File: src/rtl/score_tracker_pkg.sv
// Shared game definitions: FSM encoding,
// seven-segment patterns and default tuning.
package score_tracker_pkg;

  typedef enum logic {
    ST_PLAYING = 1'b0,
    ST_ENDED   = 1'b1
  } state_e;

  localparam int DEF_LEVEL_STEP = 10;
  localparam int DEF_MAX_LEVEL  = 7;

  // Active-low segments, gfedcba order.
  localparam logic [6:0] SEG_BLANK = 7'b1111111;

  localparam logic [6:0] SEG_DIGIT [0:9] = '{
    7'b1000000,
    7'b1111001,
    7'b0100100,
    7'b0110000,
    7'b0011001,
    7'b0010010,
    7'b0000010,
    7'b1111000,
    7'b0000000,
    7'b0010000
  };

endpackage

File: src/rtl/bcd_seg_decoder.sv
// One BCD digit to active-low seven-segment.
// Non-decimal codes show blank.
module bcd_seg_decoder
  import score_tracker_pkg::*;
(
  input  logic [3:0] bcd_i,
  output logic [6:0] seg_o
);

  // Pure lookup, blank for 10..15.
  always_comb begin
    seg_o = SEG_BLANK;
    case (bcd_i)
      4'd0:    seg_o = SEG_DIGIT[0];
      4'd1:    seg_o = SEG_DIGIT[1];
      4'd2:    seg_o = SEG_DIGIT[2];
      4'd3:    seg_o = SEG_DIGIT[3];
      4'd4:    seg_o = SEG_DIGIT[4];
      4'd5:    seg_o = SEG_DIGIT[5];
      4'd6:    seg_o = SEG_DIGIT[6];
      4'd7:    seg_o = SEG_DIGIT[7];
      4'd8:    seg_o = SEG_DIGIT[8];
      4'd9:    seg_o = SEG_DIGIT[9];
      default: seg_o = SEG_BLANK;
    endcase
  end

endmodule

File: src/rtl/score_tracker.sv
// BCD score counter with speed level, session
// high score and seven-segment score display.
module score_tracker
  import score_tracker_pkg::*;
#(
  parameter int DIGITS     = 4,
  parameter int LEVEL_STEP = DEF_LEVEL_STEP,
  parameter int MAX_LEVEL  = DEF_MAX_LEVEL
) (
  input  logic                Clock,
  input  logic                Reset,
  input  logic                point_tick,
  input  logic                game_over,
  input  logic                clear_score,
  output logic [4*DIGITS-1:0] score_bcd,
  output logic [4*DIGITS-1:0] high_bcd,
  output logic [2:0]          level,
  output logic                level_up,
  output logic                new_high,
  output logic [7*DIGITS-1:0] HEX_score
);

  localparam logic [7:0] STEP = 8'(LEVEL_STEP);
  localparam logic [2:0] LMAX = 3'(MAX_LEVEL);

  state_e              st_q, st_d;
  logic [4*DIGITS-1:0] score_q, score_d;
  logic [4*DIGITS-1:0] high_q, high_d;
  logic [4*DIGITS-1:0] inc_bcd;
  logic [2:0]          level_q, level_d;
  logic [7:0]          pts_q, pts_d;
  logic                lvup_q, lvup_d;
  logic                newhi_q, newhi_d;
  logic                tprev_q, gprev_q;
  logic                carry;
  logic                tick_rise, go_rise;

  assign tick_rise = point_tick & ~tprev_q;
  assign go_rise   = game_over & ~gprev_q;

  // BCD +1 with ripple carry; carry out means all-nines.
  always_comb begin
    carry   = 1'b1;
    inc_bcd = score_q;
    for (int i = 0; i < DIGITS; i++) begin
      if (carry) begin
        if (score_q[4*i +: 4] == 4'd9) begin
          inc_bcd[4*i +: 4] = 4'd0;
        end else begin
          inc_bcd[4*i +: 4] = score_q[4*i +: 4] + 4'd1;
          carry = 1'b0;
        end
      end
    end
  end

  // Next state: clear > game end > counted tick.
  always_comb begin
    st_d    = st_q;
    score_d = score_q;
    high_d  = high_q;
    level_d = level_q;
    pts_d   = pts_q;
    lvup_d  = 1'b0;
    newhi_d = newhi_q;
    if (clear_score) begin
      st_d    = ST_PLAYING;
      score_d = '0;
      level_d = '0;
      pts_d   = '0;
      newhi_d = 1'b0;
    end else if (go_rise && st_q == ST_PLAYING) begin
      st_d = ST_ENDED;
      // Packed BCD compares like MSD-first digits.
      if (score_q > high_q) begin
        high_d  = score_q;
        newhi_d = 1'b1;
      end else begin
        newhi_d = 1'b0;
      end
    end else if (tick_rise && !game_over &&
                 st_q == ST_PLAYING && !carry) begin
      score_d = inc_bcd;
      if (pts_q + 8'd1 >= STEP) begin
        pts_d = '0;
        if (level_q < LMAX) begin
          level_d = level_q + 3'd1;
          lvup_d  = 1'b1;
        end
      end else begin
        pts_d = pts_q + 8'd1;
      end
    end
  end

  // State registers with synchronous reset.
  always_ff @(posedge Clock) begin
    if (Reset) begin
      st_q    <= ST_PLAYING;
      score_q <= '0;
      high_q  <= '0;
      level_q <= '0;
      pts_q   <= '0;
      lvup_q  <= 1'b0;
      newhi_q <= 1'b0;
      tprev_q <= 1'b0;
      gprev_q <= 1'b0;
    end else begin
      st_q    <= st_d;
      score_q <= score_d;
      high_q  <= high_d;
      level_q <= level_d;
      pts_q   <= pts_d;
      lvup_q  <= lvup_d;
      newhi_q <= newhi_d;
      tprev_q <= point_tick;
      gprev_q <= game_over;
    end
  end

  assign score_bcd = score_q;
  assign high_bcd  = high_q;
  assign level     = level_q;
  assign level_up  = lvup_q;
  assign new_high  = newhi_q;

  for (genvar g = 0; g < DIGITS; g++) begin : g_seg
    bcd_seg_decoder u_dec (
      .bcd_i (score_q[4*g +: 4]),
      .seg_o (HEX_score[7*g +: 7])
    );
  end

endmodule

File: config.mk
export PLATFORM = ihp-sg13g2
export DESIGN_NAME = score_tracker
export DESIGN_NICKNAME = d
export VERILOG_FILES = /design/src/rtl/score_tracker_pkg.sv /design/src/rtl/bcd_seg_decoder.sv /design/src/rtl/score_tracker.sv
export SDC_FILE = /design/constraint.sdc
export NUM_CORES = 1
export LEC_CHECK = 0
export BUFFER_PORTS_ARGS = -buffer_cell sg13g2_buf_4
export CAP_MARGIN = 20
export CORE_UTILIZATION = 30
export DETAILED_ROUTE_END_ITERATION = 6
export HOLD_SLACK_MARGIN = 0.08
export SLEW_MARGIN = 5
export SYNTH_ARGS = -nofsm -noshare
export SYNTH_HDL_FRONTEND = slang
export SYNTH_HIERARCHICAL = 1
export SYNTH_SLANG_ARGS = --single-unit
export TNS_END_PERCENT = 10
File: constraint.sdc
create_clock -name Clock -period 2.5 [get_ports Clock]
set_input_delay 0.125 -clock Clock [delete_from_list [all_inputs] [get_ports Clock]]
set_output_delay 0.125 -clock Clock [all_outputs]
set_load 0.02 [all_outputs]
### Word level (Yosys, flattened, before mapping)

Memories as Yosys holds them, arrays and structs flattened. A register that Yosys moved wholly into a read port is not among the register bits.
Cells that the tools add are included.

* output and inout port bits: 65
* memories: 4
* flip-flop bits (word level): 48
* bits of input ports: 5
* ROM bits: 448
* logic and storage cells: 74

Memories
* (no name shown): depth 16, width 7, read ports 1, clocked after Yosys merged registers in 1, wr ports 0, RTL line bcd_seg_decoder.sv:13 `case (bcd_i)`
* (no name shown): depth 16, width 7, read ports 1, clocked after Yosys merged registers in 1, wr ports 0, RTL line bcd_seg_decoder.sv:13
* (no name shown): depth 16, width 7, read ports 1, clocked after Yosys merged registers in 1, wr ports 0, RTL line bcd_seg_decoder.sv:13
* (no name shown): depth 16, width 7, read ports 1, clocked after Yosys merged registers in 1, wr ports 0, RTL line bcd_seg_decoder.sv:13

* equality and inequality tests: 4
* $lt $le $gt $ge: 3
* reductions and logical operators: 14
* add/subtract/negate cells: 6
* muxes and demuxes: 22
* bitwise gates (word level): 9

Operators with widths (count)
* $mux 4: 12
* $add 4x1->4 const B: 4
* $eq 4x4->1 const B: 4
* $gt 16x16->1: 1
* $reduce_and 3->1: 4
* $mux 1: 9
* $add 8x1->8 const B: 1
* $ge 8x4->1 const B: 1
* $mux 8: 1
* $not 1->1: 7
* $reduce_or 5->1: 1
* $logic_and 1x1->1: 4
* $reduce_and 4->1: 1
* $add 3x1->3 const B: 1
* $lt 3x3->1 const B: 1
* $and 1x1->1: 2
* $logic_not 1->1: 2
* $reduce_and 2->1: 1
* $reduce_or 2->1: 1

### Depth between registers and ports, before layout

Gate-level depths: netlist of run 1.

* word-level depth: 10
* depth in mapped cells: 9
* mapped depth without buffers: 7

### Modules after synthesis

The synthesis of run 1 kept the hierarchy.

Modules (own cells, without submodules)
* score_tracker: area an instance 4646.7 um^2, cells each 290, seq. area each 2155.5 um^2, times used 1
* bcd_seg_decoder (g_seg[1].u_dec ...): area an instance 215.9 um^2, cells each 25, seq. area each 0.0 um^2, times used 2
* bcd_seg_decoder (g_seg[0].u_dec): area an instance 237.6 um^2, cells each 26, seq. area each 0.0 um^2, times used 1
* bcd_seg_decoder (g_seg[2].u_dec): area an instance 201.4 um^2, cells each 23, seq. area each 0.0 um^2, times used 1

### Worst setup path before layout of run 1

No wires, ideal clock.

* path type: flip-flop to flip-flop
* from: reg score_q[10] (netlist: score_bcd[10])
* to: reg high_q[10] (netlist: high_bcd[10])
* path slack: 696 ps
* clock period less this slack: 1804 ps
* stages on the path, launching flop included: 9
* buffers on the path: 1
* arrival time: 1682 ps
* required time: 2378 ps
* library setup time: 122 ps
* path through: dfrbpq_1 -> xnor2_1 -> nand4_1 -> nor4_2 -> nor2b_2 -> nor4_2 -> nor4_2 -> buf_8 -> mux2_1

* cells in the longest elaborated chain, start to end: 2

Ends and longest elaborated chain
* start: declaration: RTL line score_tracker.sv:27 `logic [4*DIGITS-1:0] score_q, score_d;`
* start signal: assignment: RTL line score_tracker.sv:110 `score_q <= score_d;`
* $gt 16x16->1: RTL line score_tracker.sv:75 `if (score_q > high_q) begin`
* $reduce_and 3->1 (no source line)
* end signal: assignment: RTL line score_tracker.sv:111 `high_q <= high_d;`
* end: declaration: RTL line score_tracker.sv:28 `logic [4*DIGITS-1:0] high_q, high_d;`

Several ways; a longest one is shown, not always the timed one.
A chain may end at the register's enable or synchronous reset.

### Worst setup path after layout of run 1

* from: in point_tick
* to: reg score_q[11] (netlist: score_bcd[11])

* cells in the longest elaborated chain, start to end: 5

Ends and longest elaborated chain
* start: declaration: RTL line score_tracker.sv:12 `input logic point_tick,`
* $and 1x1->1: RTL line score_tracker.sv:38 `assign tick_rise = point_tick & ~tprev_q;`
* $logic_and 1x1->1 (2 in a row): RTL line score_tracker.sv:81 `end else if (tick_rise && !game_over &&`
* $logic_and 1x1->1: RTL line score_tracker.sv:82 `st_q == ST_PLAYING && !carry) begin`
* $reduce_and 3->1 (no source line)

No other way between the ends.

==> results of run 1 <==
-- cell type report --
class / count / area (sq um)
multi-input cells: 306 / 3090
tie cells: 44 / 319
inverters: 27 / 147
clock buffers: 9 / 131
fillers: 1166 / 10700
flip-flops and latches: 44 / 2160
clock inverters: 4 / 21.8
repair buffers: 108 / 1320
-- cells in the mapped netlist (2+ instances only) --
cell,instances,area (sq um)
or3_2,2,29.0
a21o_1,3,38.1
o21ai_1,30,272
nor2b_1,40,363
or2_1,6,54.4
and2_2,2,21.8
xnor2_1,18,261
a21oi_1,20,181
nand4_1,7,76.2
nand3b_1,4,50.8
nand3_1,19,172
nand2b_1,28,254
and3_1,2,25.4
and2_1,4,36.3
mux2_2,6,120
a221oi_1,4,58.1
dfrbpq_1,44,2160
mux2_1,11,200
a22oi_1,6,65.1
nand2_1,24,174
xor2_1,4,58.1
nor3_1,11,99.8
buf_1,8,58.1
inv_1,27,147
nor2_1,45,327
nor4_2,3,65.3
buf_8,2,47.2
and4_1,2,29.0
-- sequential cells by signal, indices dropped and copies added (netlist names), 3 cells and up --
signal,cells
high_bcd,16
level,3
pts_q,4
score_bcd,16
-- layer usage --
layer   share of wire, %  vias to the layer above  GRT usage (%)
Metal2                57                     1290           14.1
Metal1                 -                     1604              -
Metal4              0.54                        0              0
Metal3                43                       31           8.60
Metal5                 0                        -              0
-- worst max path at each step --
stage / slack (ps) / start / cells past startpoint / end
2_1_floorplan: 700 / score_bcd[10] / 8 / high_bcd[10]
3_3_place_gp: 750 / score_bcd[9] / 8 / high_bcd[4]
3_5_place_dp: 690 / score_bcd[9] / 8 / high_bcd[5]
4_1_cts: 680 / score_bcd[9] / 8 / high_bcd[5]
5_1_grt: 560 / point_tick / 9 / score_bcd[11]
6_report: 700 / point_tick / 9 / score_bcd[11]
-- stage by stage --
stage,worst slack [ps],total power [mW],instances
after floorplan,696,0.995,432
after global placement,754,1.01,525
after detailed placement,694,1.01,525
after CTS,682,1.31,542
after global routing,559,1.34,542
final,696,1.30,542
-- cell families after synthesis --
kind of cell,count (synthesis)
xor gates and xnor gates,22
and+or+nand+nor,204
AOI/OAI and AO/OA,63
other,1
DFF,44
buffers and inverters,38
muxes,17
-- worst reg2reg max path, stage by stage (launching register included) --
cell	delay, ps
dfrbpq_1	270
xnor2_1	130
nand4_1	210
nor4_2	220
nor2b_2	150
nor4_2	50
nor4_2	160
buf_1	260
mux2_2	230
-- placed cells by master, fill, tap and decap left out, types with 2 or more instances in the layout --
master	count
mux2_2	6
nor3_1	11
and2_2	2
nand3_1	19
xor2_1	4
nand2_1	24
or3_2	2
nor2b_1	40
tiehi	44
nand4_1	7
inv_1	31
a221oi_1	4
mux2_1	11
nand2b_1	28
or2_1	6
buf_4	78
dlygate4sd3_1	4
and3_1	2
a21oi_1	20
nor4_2	3
dfrbpq_1	44
o21ai_1	30
a22oi_1	6
a21o_1	3
and2_1	4
buf_1	35
xnor2_1	18
and4_1	2
nand3b_1	4
nor2_1	45
-- report_power, final --
group / total [mW] / internal [mW] / switching (mW)
logic: 0.0478 / 0.0182 / 0.0295
registers: 0.954 / 0.953 / 0.00131
clock network: 0.301 / 0.137 / 0.163
total: 1.30 / 1.11 / 0.194
==> key figures, run 1 <==
Yosys
  – Post-Synthesis Cells: 389
  – Synth Register Bits: 44
  – Multiplexer share of the synthesized area: 5.79%
  – Simple-gate portion of the synthesized area: 33.3%
  – Netlist Area Pre-Place: 5520 sq um
  – Sequential share of the synthesized area: 39.1%
  – Avg Cell Area, Syn: 14.2 sq um
  – Compound-gate portion of the synthesized area: 11.1%
  – Synth unique cells: 35
  – Most used DFF post-synth: dfrbpq_1
  – Xor/xnor cell area share of the yosys netlist: 5.79%
  – YS warnings: 7
  – Largest family of logic cells by synthesized area: simple AND/OR/NAND/NOR gates

Clocking
  – CTS max path bufs: 2
  – Hold-fix buffers, CTS: 4
  – Setup Fix Bufs, Post-CTS: 0
  – Clock Latency Late Sink: 230 ps
  – H-tree Lvls: 3
  – Worst-path clk slew: 40 ps
  – CTS tree: done
  – Post-cts resize count: 0
  – Clk root buf: buf_4
  – Clock Sinks: 44
  – CTS buffer count: 9

Run status
  – Status: completed

Floorplanning
  – FP Rows: 35
  – Core Box Area: 17800 sq um
  – Initial core utilization: 30.9%
  – Chip height: 171 um
  – I/O pin count: 70
  – Die area: 29100 sq um
  – Taps Inserted: 0
  – Die W: 171 um

Global route
  – Pin count of the biggest net entering global routing: 9
  – Initial antenna violation count: 0
  – Vias in the first global route: 3008
  – First-pass GRT wire length: 18700 um
  – Grt ovf: 0
  – GRT Resource Usage Total: 5.54%

Layout
  – Final core occ: 40.3%
  – Share of layout cells above drive strength 1: 17.2%
  – Finished Cell Area: 7190 sq um
  – Area growth syn-to-layout: 30.3%
  – Nets: 545
  – # diodes: 0

Placed design
  – Gpl congestion: 0.469
  – IO Port Bufs: 69
  – Area after DPL: 6970 sq um
  – HPWL after DPL: 9320 um

STA
  – WHS: 95.4 ps
  – Slew Limit Fails: 0
  – Tcrit/Tclk final: 72.2%
  – Highest clock rate: 0.554 GHz
  – Tmin final: 1800 ps
  – Final TNS setup: 0 ps
  – Final setup fails: 0
  – Worst slew pin tran: 405 ps
  – Setup Skew: 3.90 ps
  – Worst slew margin: 83.8%
  – Pins over their fanout limit: 0
  – Fin. Hold Viols: 0
  – Unrepaired setup endpoints after global routing: no

Route
  – Via count: 2925
  – Number of remaining DRC errors: 0
  – Post-detailed-route via-to-cell ratio: 5.40
  – Routed wl Metal4: 62 um
  – Metal3 routed WL: 4880 um
  – Antenna viol nets, final: 0
  – DRT Pass-1 Iters: 4
  – Final WL: 11400 um
  – DRT Metal2 WL: 6460 um
  – Initial DRC count: 140
  – Routed length per instance: 21.0 um

Critical path
  – Crit-path slowest cell: dlygate4sd3_1
  – Reg-to-Reg End: high_bcd[5]
  – Worst EP arrival: 1890 ps
  – CP max FO: 7
  – R2r worst-path depth: 8
  – CP peak stage delay: 350 ps
  – CP Buf/Inv Count: 2
  – CP top delay family: simple AND/OR/NAND/NOR gates
  – Crit Path Class: in2reg
  – Worst setup SP type: primary input
  – R2r startpoint: score_bcd[9]
  – Worst R2R Setup Slack: 700 ps
  – Req. time, crit path: 2590 ps
  – Crit end category: register
  – Cells along the critical path: dlygate4sd3_1 > buf_4 > nor2b_1 > nand4_1 > a21oi_1 > nand3_1 > or2_1 > or3_2 > a221oi_1

Hold path
  – Hold Path Depth: 3
  – Hold EP: st_q
  – Hold Startpoint: game_over
  – Hold Crit Class: in2reg

Job
  – Max-Cap Viols: 0

Power
  – Pwr/cell area: 181 nW/um^2
  – P_leak: 696 nW
  – Worst vdd ir: 4.85 mV
No activity file was read; power rests on OpenSTA's default activity.
==> run 2, diff against run 1 <==
==> constraint.sdc (replaced) <==
create_clock -name Clock -period 1.5 [get_ports Clock]
set_input_delay 0.075 -clock Clock [delete_from_list [all_inputs] [get_ports Clock]]
set_output_delay 0.075 -clock Clock [all_outputs]
set_load 0.02 [all_outputs]
==> run 2 against run 1 <==
The run now ends with negative setup slack unresolved. Clock power grew 79%. Flip-flop and latch count unchanged. Die area stayed put. Sequential power up 67%. Routed wire length rose by 4.1%. Register-to-register slack got worse by 790 ps. First-iteration DRC count decreased by 30%. Design area increased by 3.7%. Core utilization increased by 1.5 points. Largest power group unchanged.
==> key figures, run 2 (synthesized netlist as in run 1, its figures left out) <==
Floorplanning
  – Initial core utilization: 30.9% (unchanged)
  – I/O pin count: 70 (unchanged)
  – Core Box Area: 17800 sq um (unchanged)
  – FP Rows: 35 (unchanged)
  – Die W: 171 um (unchanged)
  – Chip height: 171 um (unchanged)
  – Taps Inserted: 0 (unchanged)
  – Die area: 29100 sq um (unchanged)

Power
  – Clock power share: 24.4% (+1.3 points)
  – Net switching fraction of the power: 15.3% (+0.42 points)
  – Logic pwr share: 3.6% (about the same)
  – Tot Pwr: 2.21 mW (+69%)
  – Worst vdd ir: 3.49 mV (-28%)
  – Reg power frac: 72.1% (-1.1 points)
  – P_sw: 0.338 mW (+74%)
  – Pwr/cell area: 296 nW/um^2 (+63%)
  – Int Pwr: 1.87 mW (+69%)
  – P_leak: 684 nW (-1.7%)

Critical path
  – CP top delay family: simple AND/OR/NAND/NOR gates
  – R2r worst-path depth: 8 (unchanged)
  – Reg-to-Reg End: high_bcd[3]
  – Critical Path Start: high_bcd[8]
  – R2r startpoint: high_bcd[8]
  – Levels on crit path: 8 (-1)
  – Req. time, crit path: 1620 ps (-970 ps)
  – CP peak stage delay: 220 ps (-130 ps)
  – Crit-path slowest cell: nor4_2
  – Worst setup SP type: register
  – Worst path most repeated cell: nor4_2
  – Cells along the critical path: xnor2_1 > nand4_1 > nor4_2 > nor2b_2 > nor4_2 > nor4_2 > buf_2 > mux2_2
  – CP max FO: 4 (-3)
  – CP Buf/Inv Count: 1 (-1)
  – Crit end category: register
  – Worst R2R Setup Slack: -90 ps (-790 ps)
  – Crit Path Class: reg2reg
  – Worst Setup EP: high_bcd[3]
  – Worst EP arrival: 1710 ps (-180 ps)

STA
  – Slew Limit Fails: 0 (unchanged)
  – Setup Skew: 5.15 ps (+1.25 ps)
  – WHS: 97.6 ps (+2.18 ps)
  – Fin. Hold Viols: 0 (unchanged)
  – Highest clock rate: 0.629 GHz
  – Final setup fails: 16 (+16)
  – Unrepaired setup endpoints after global routing: yes
  – Final WS setup: -90.4 ps (-786 ps)
  – Tcrit/Tclk final: 106%
  – Worst slew margin: 91.2% (+7.3 points)
  – Pins over their fanout limit: 0 (unchanged)
  – Worst slew pin tran: 222 ps (-184 ps)
  – Tmin final: 1590 ps

Clocking
  – Clock Latency Late Sink: 240 ps (about the same)
  – H-tree Lvls: 3 (unchanged)
  – CTS tree: done
  – Clock Sinks: 44 (unchanged)
  – CTS max path bufs: 2 (unchanged)
  – Clk root buf: buf_4
  – CTS buffer count: 9 (unchanged)
  – Worst-path clk slew: 50 ps (about the same)

Global route
  – Pin count of the biggest net entering global routing: 9 (unchanged)
  – Grt ovf: 0 (unchanged)
  – Vias in the first global route: 3039 (+1.0%)
  – GRT Resource Usage Total: 5.73% (+0.19 points)
  – First-pass GRT wire length: 19100 um (+2.4%)
  – Initial antenna violation count: 0 (unchanged)

Route
  – DRT Pass-1 Iters: 4 (unchanged)
  – Antenna viol nets, final: 0 (unchanged)
  – Initial DRC count: 98 (-30%)
  – Number of remaining DRC errors: 0 (unchanged)
  – Final WL: 11900 um (+4.1%)
  – Via count: 3004 (+2.7%)
  – Routed length per instance: 20.8 um (-1.2%)
  – Post-detailed-route via-to-cell ratio: 5.26 (-2.5%)

Layout
  – Most frequent cells in the layout: buf_4, buf_1, nor2_1, tiehi, nor2b_1
  – Fillcell total: 1142 (-2.1%)
  – Share of layout cells above drive strength 1: 19.6% (+2.5 points)
  – # diodes: 0 (unchanged)
  – Area growth syn-to-layout: 35.1%
  – Nets: 571 (+4.8%)
  – Most common cell after layout, fill and taps aside: buf_4

Run status
  – Status: complete, but fails checks
  – Failing checks: negative setup slack

Hold path
  – Hold Crit Class: in2reg
  – Hold Startpoint: Reset
  – Hold Path Depth: 3 (unchanged)

Placed design
  – Gpl congestion: 0.467 (-0.45%)
  – HPWL after DPL: 9580 um (+2.9%)
  – IO Port Bufs: 69 (unchanged)

Job
  – Max-Cap Viols: 0 (unchanged)
==> run 2: cell count changes in the layout (fill, tap and decap cells not counted), sizes merged <==
cell	before	now
buf	113	144
dlygate4sd3	4	2
==> run 2: layout make-up <==
type	count	area [sq um]	area share (%)
repair buffers	134	1520	20.4
tie cells	44	319	4.28
flip-flops and latches	44	2170	29.1
clock inverters	4	21.8	0.292
inverters	27	147	1.97
multi-input cells	306	3120	41.9
clock buffers	12	152	2.04
==> run 2: worst reg2reg max path: cells and delay by family, from the launching register on <==
kind                      cells  stage delay [ps]
and+or+nand+nor               5              810
muxes                         1              180
buffers and inverters         1              170
DFF                           1              210
xor gates and xnor gates      1              100
==> run 2: worst min-delay path by stage <==
stage              endpoint  slack [ps]
2_1_floorplan       gprev_q         170
3_3_place_gp        tprev_q         230
3_5_place_dp        tprev_q         230
4_1_cts        high_bcd[14]          80
5_1_grt        high_bcd[14]          80
6_report       high_bcd[14]         100
==> run 2: repair_timing <==
action,4_1_cts,5_1_grt
resized for setup,0,11
hold endpoints to repair,3,0
pin swaps,1,4
endpoints found under the setup margin,16,30
setup buffers,0,2
hold buffers,2,0
==> run 2: layer usage <==
| layer | share of wire, % | vias up | wire [um] | GRT usage (%) |
|---|---|---|---|---|
| Metal5 | 0 | - | 0 | 0 |
| Metal4 | 1.4 | 0 | 161 | 0 |
| Metal3 | 42 | 33 | 5000 | 8.80 |
| Metal2 | 57 | 1311 | 6720 | 14.8 |
| Metal1 | - | 1660 | - | - |
==> run 2: per-stage QoR <==
step                      worst slack [ps]  std cells  area (sq um)  util (%)  setup TNS, ps
after global placement                20.5        551          7180      40.3              0
after global routing                  -164        571          7450      41.8          -2280
after detailed placement             -46.2        551          7180      40.3           -442
final                                -90.4        571          7450      41.8          -1000
after floorplan                       -147        432          5860         -          -1930
after CTS                            -61.4        569          7390      41.4           -699
==> run 2: power groups by stage <==
stage / logic (mW) / registers, mW / clock network, mW
after floorplan: 0.0463 / 1.61 / 0
after global placement: 0.0724 / 1.61 / 0
after detailed placement: 0.0726 / 1.61 / 0
after CTS: 0.0762 / 1.59 / 0.561
after global routing: 0.0892 / 1.59 / 0.604
final: 0.0785 / 1.59 / 0.538
==> run 3, diff against run 2 <==
==> constraint.sdc (replaced) <==
create_clock -name Clock -period 1.3 [get_ports Clock]
set_input_delay 0.065 -clock Clock [delete_from_list [all_inputs] [get_ports Clock]]
set_output_delay 0.065 -clock Clock [all_outputs]
set_load 0.02 [all_outputs]
==> run 3 against run 2 <==
The run still ends with negative setup slack unresolved. Hold slack got worse by 4.4 ps. Register-to-register slack got worse by 130 ps. Design area increased by 6.4%. Critical path depth did not move.
==> key figures, run 3 (synthesized netlist as in run 1, its figures left out) <==
Global route
  – Initial antenna violation count: 0 (unchanged)
  – Pin count of the biggest net entering global routing: 9 (unchanged)
  – Grt ovf: 0 (unchanged)
  – First-pass GRT wire length: 20000 um (+4.2%)
  – Vias in the first global route: 3215 (+5.8%)
  – GRT Resource Usage Total: 5.96% (+0.23 points)

STA
  – Unrepaired setup endpoints after global routing: yes
  – Worst slew margin: 90.8% (-0.39 points)
  – Slew Limit Fails: 0 (unchanged)
  – Worst slew pin tran: 231 ps (+9.73 ps)
  – Final WS setup: -224 ps (-134 ps)
  – Fin. Hold Viols: 0 (unchanged)
  – Pins over their fanout limit: 0 (unchanged)
  – WHS: 93.2 ps (-4.39 ps)
  – Final TNS setup: -3080 ps (-2080 ps)
  – Highest clock rate: 0.656 GHz (+4.3%)
  – Setup Skew: 7.44 ps (+2.29 ps)
  – Tmin final: 1520 ps (-66.1 ps)
  – Final setup fails: 17 (+1)
  – Tcrit/Tclk final: 117% (+11 points)

Placed design
  – IO Port Bufs: 69 (unchanged)
  – HPWL after DPL: 10200 um (+6.0%)
  – Area after DPL: 7520 sq um (+4.7%)
  – Gpl congestion: 0.469 (+0.45%)
  – Setup WS pre-CTS: -229 ps (-183 ps)
  – Placed Instances: 596 (+8.2%)

Floorplanning
  – Die area: 29100 sq um (unchanged)
  – FP Rows: 35 (unchanged)
  – Initial core utilization: 30.9% (unchanged)
  – Chip height: 171 um (unchanged)
  – Core Box Area: 17800 sq um (unchanged)
  – Die W: 171 um (unchanged)
  – Taps Inserted: 0 (unchanged)
  – I/O pin count: 70 (unchanged)

Job
  – Max-Cap Viols: 0 (unchanged)

Critical path
  – Crit end category: register
  – Worst EP arrival: 1650 ps (-60 ps)
  – Worst setup SP type: register
  – Req. time, crit path: 1420 ps (-200 ps)
  – CP max FO: 4 (unchanged)
  – Crit Path Class: reg2reg

Route
  – Via count: 3179 (+5.8%)
  – Final WL: 12500 um (+4.9%)
  – Antenna viol nets, final: 0 (unchanged)
  – Routed length per instance: 20.2 um (-3.0%)
  – Initial DRC count: 174 (+78%)
  – Number of remaining DRC errors: 0 (unchanged)
  – DRT Pass-1 Iters: 4 (unchanged)
  – Post-detailed-route via-to-cell ratio: 5.15 (-2.1%)

Layout
  – Nets: 617 (+8.1%)
  – Cell Count, Final, Fillers Out: 617 (+8.1%)
  – Most frequent cells in the layout: buf_1, buf_4, nor2_1, tiehi, nor2b_1
  – # diodes: 0 (unchanged)
  – Finished Cell Area: 7930 sq um (+6.4%)
  – Area growth syn-to-layout: 43.7%
  – Most common cell after layout, fill and taps aside: buf_1
  – Share of layout cells above drive strength 1: 23.7% (+4.0 points)
  – Final core occ: 44.4% (+2.7 points)

Clocking
  – CTS tree: done
  – CTS buffer count: 9 (unchanged)
  – Clock Sinks: 44 (unchanged)
  – Clk root buf: buf_4
  – CTS max path bufs: 2 (unchanged)
  – Clock Latency Late Sink: 240 ps (about the same)
  – H-tree Lvls: 3 (unchanged)
  – Worst-path clk slew: 50 ps (about the same)

Run status
  – Failing checks: negative setup slack
  – Status: complete, but fails checks

Power
  – Pwr/cell area: 320 nW/um^2 (+8.1%)
  – Tot Pwr: 2.54 mW (+15%)
  – Worst vdd ir: 6.46 mV (+85%)
  – P_leak: 663 nW (-3.2%)

Hold path
  – Hold Crit Class: in2reg
[run 3: cell types whose count changed in the layout (fill, tap and decap cells not counted), sizes merged]
cell  previous run  this run
buf            144       190
[run 3: routing by layer]
metal / routed length, um / part of all wire [%] / vias to the layer above / track usage, %
Metal1: - / - / 1753 / -
Metal3: 5060 / 41 / 33 / 8.89
Metal2: 7270 / 58 / 1390 / 15.7
Metal4: 103 / 0.83 / 3 / 0
Metal5: 28 / 0.22 / - / 0
[run 3: where the power goes]
group / switching (mW) / internal [mW]
sequential: 0.00196 / 1.83
clock: 0.316 / 0.289
combinational: 0.0605 / 0.0364
total: 0.379 / 2.16
[run 3: critical path: stages (launching register included)]
cell and delay, ps:
dfrbpq_1 200, xnor2_1 90, nand4_1 180, nor4_2 140, nor2b_2 150, nor4_2 60
nor4_2 230, buf_2 180, mux2_2 190
[run 3: cell type report]
type                            count  area (sq um)
Timing Repair Buffer              180          1940
Inverter                           27           147
Multi-Input combinational cell    306          3170
Sequential cell                    44          2180
Clock buffer                       12           152
Fill cell                        1111          9910
Clock inverter                      4          21.8
Tie cell                           44           319
[run 3: worst paths after layout]
path | startpoint | endpoint | slack (ps) | depth (start not counted)
setup reg to reg | high_bcd[8] | high_bcd[3] | -220 | 8
hold reg to reg | pts_q[2] | pts_q[3] | 330 | 2
hold / removal | clear_score | level[0] | 90 | 4
setup / recovery | high_bcd[8] | high_bcd[3] | -220 | 8
[run 3: what timing repair did]
action	4_1_cts	5_1_grt
hold endpoints to repair	3	0
pin swaps	3	11
setup endpoints to repair	41	55
hold buffers	2	0
resized for setup	19	26
setup buffers	1	2
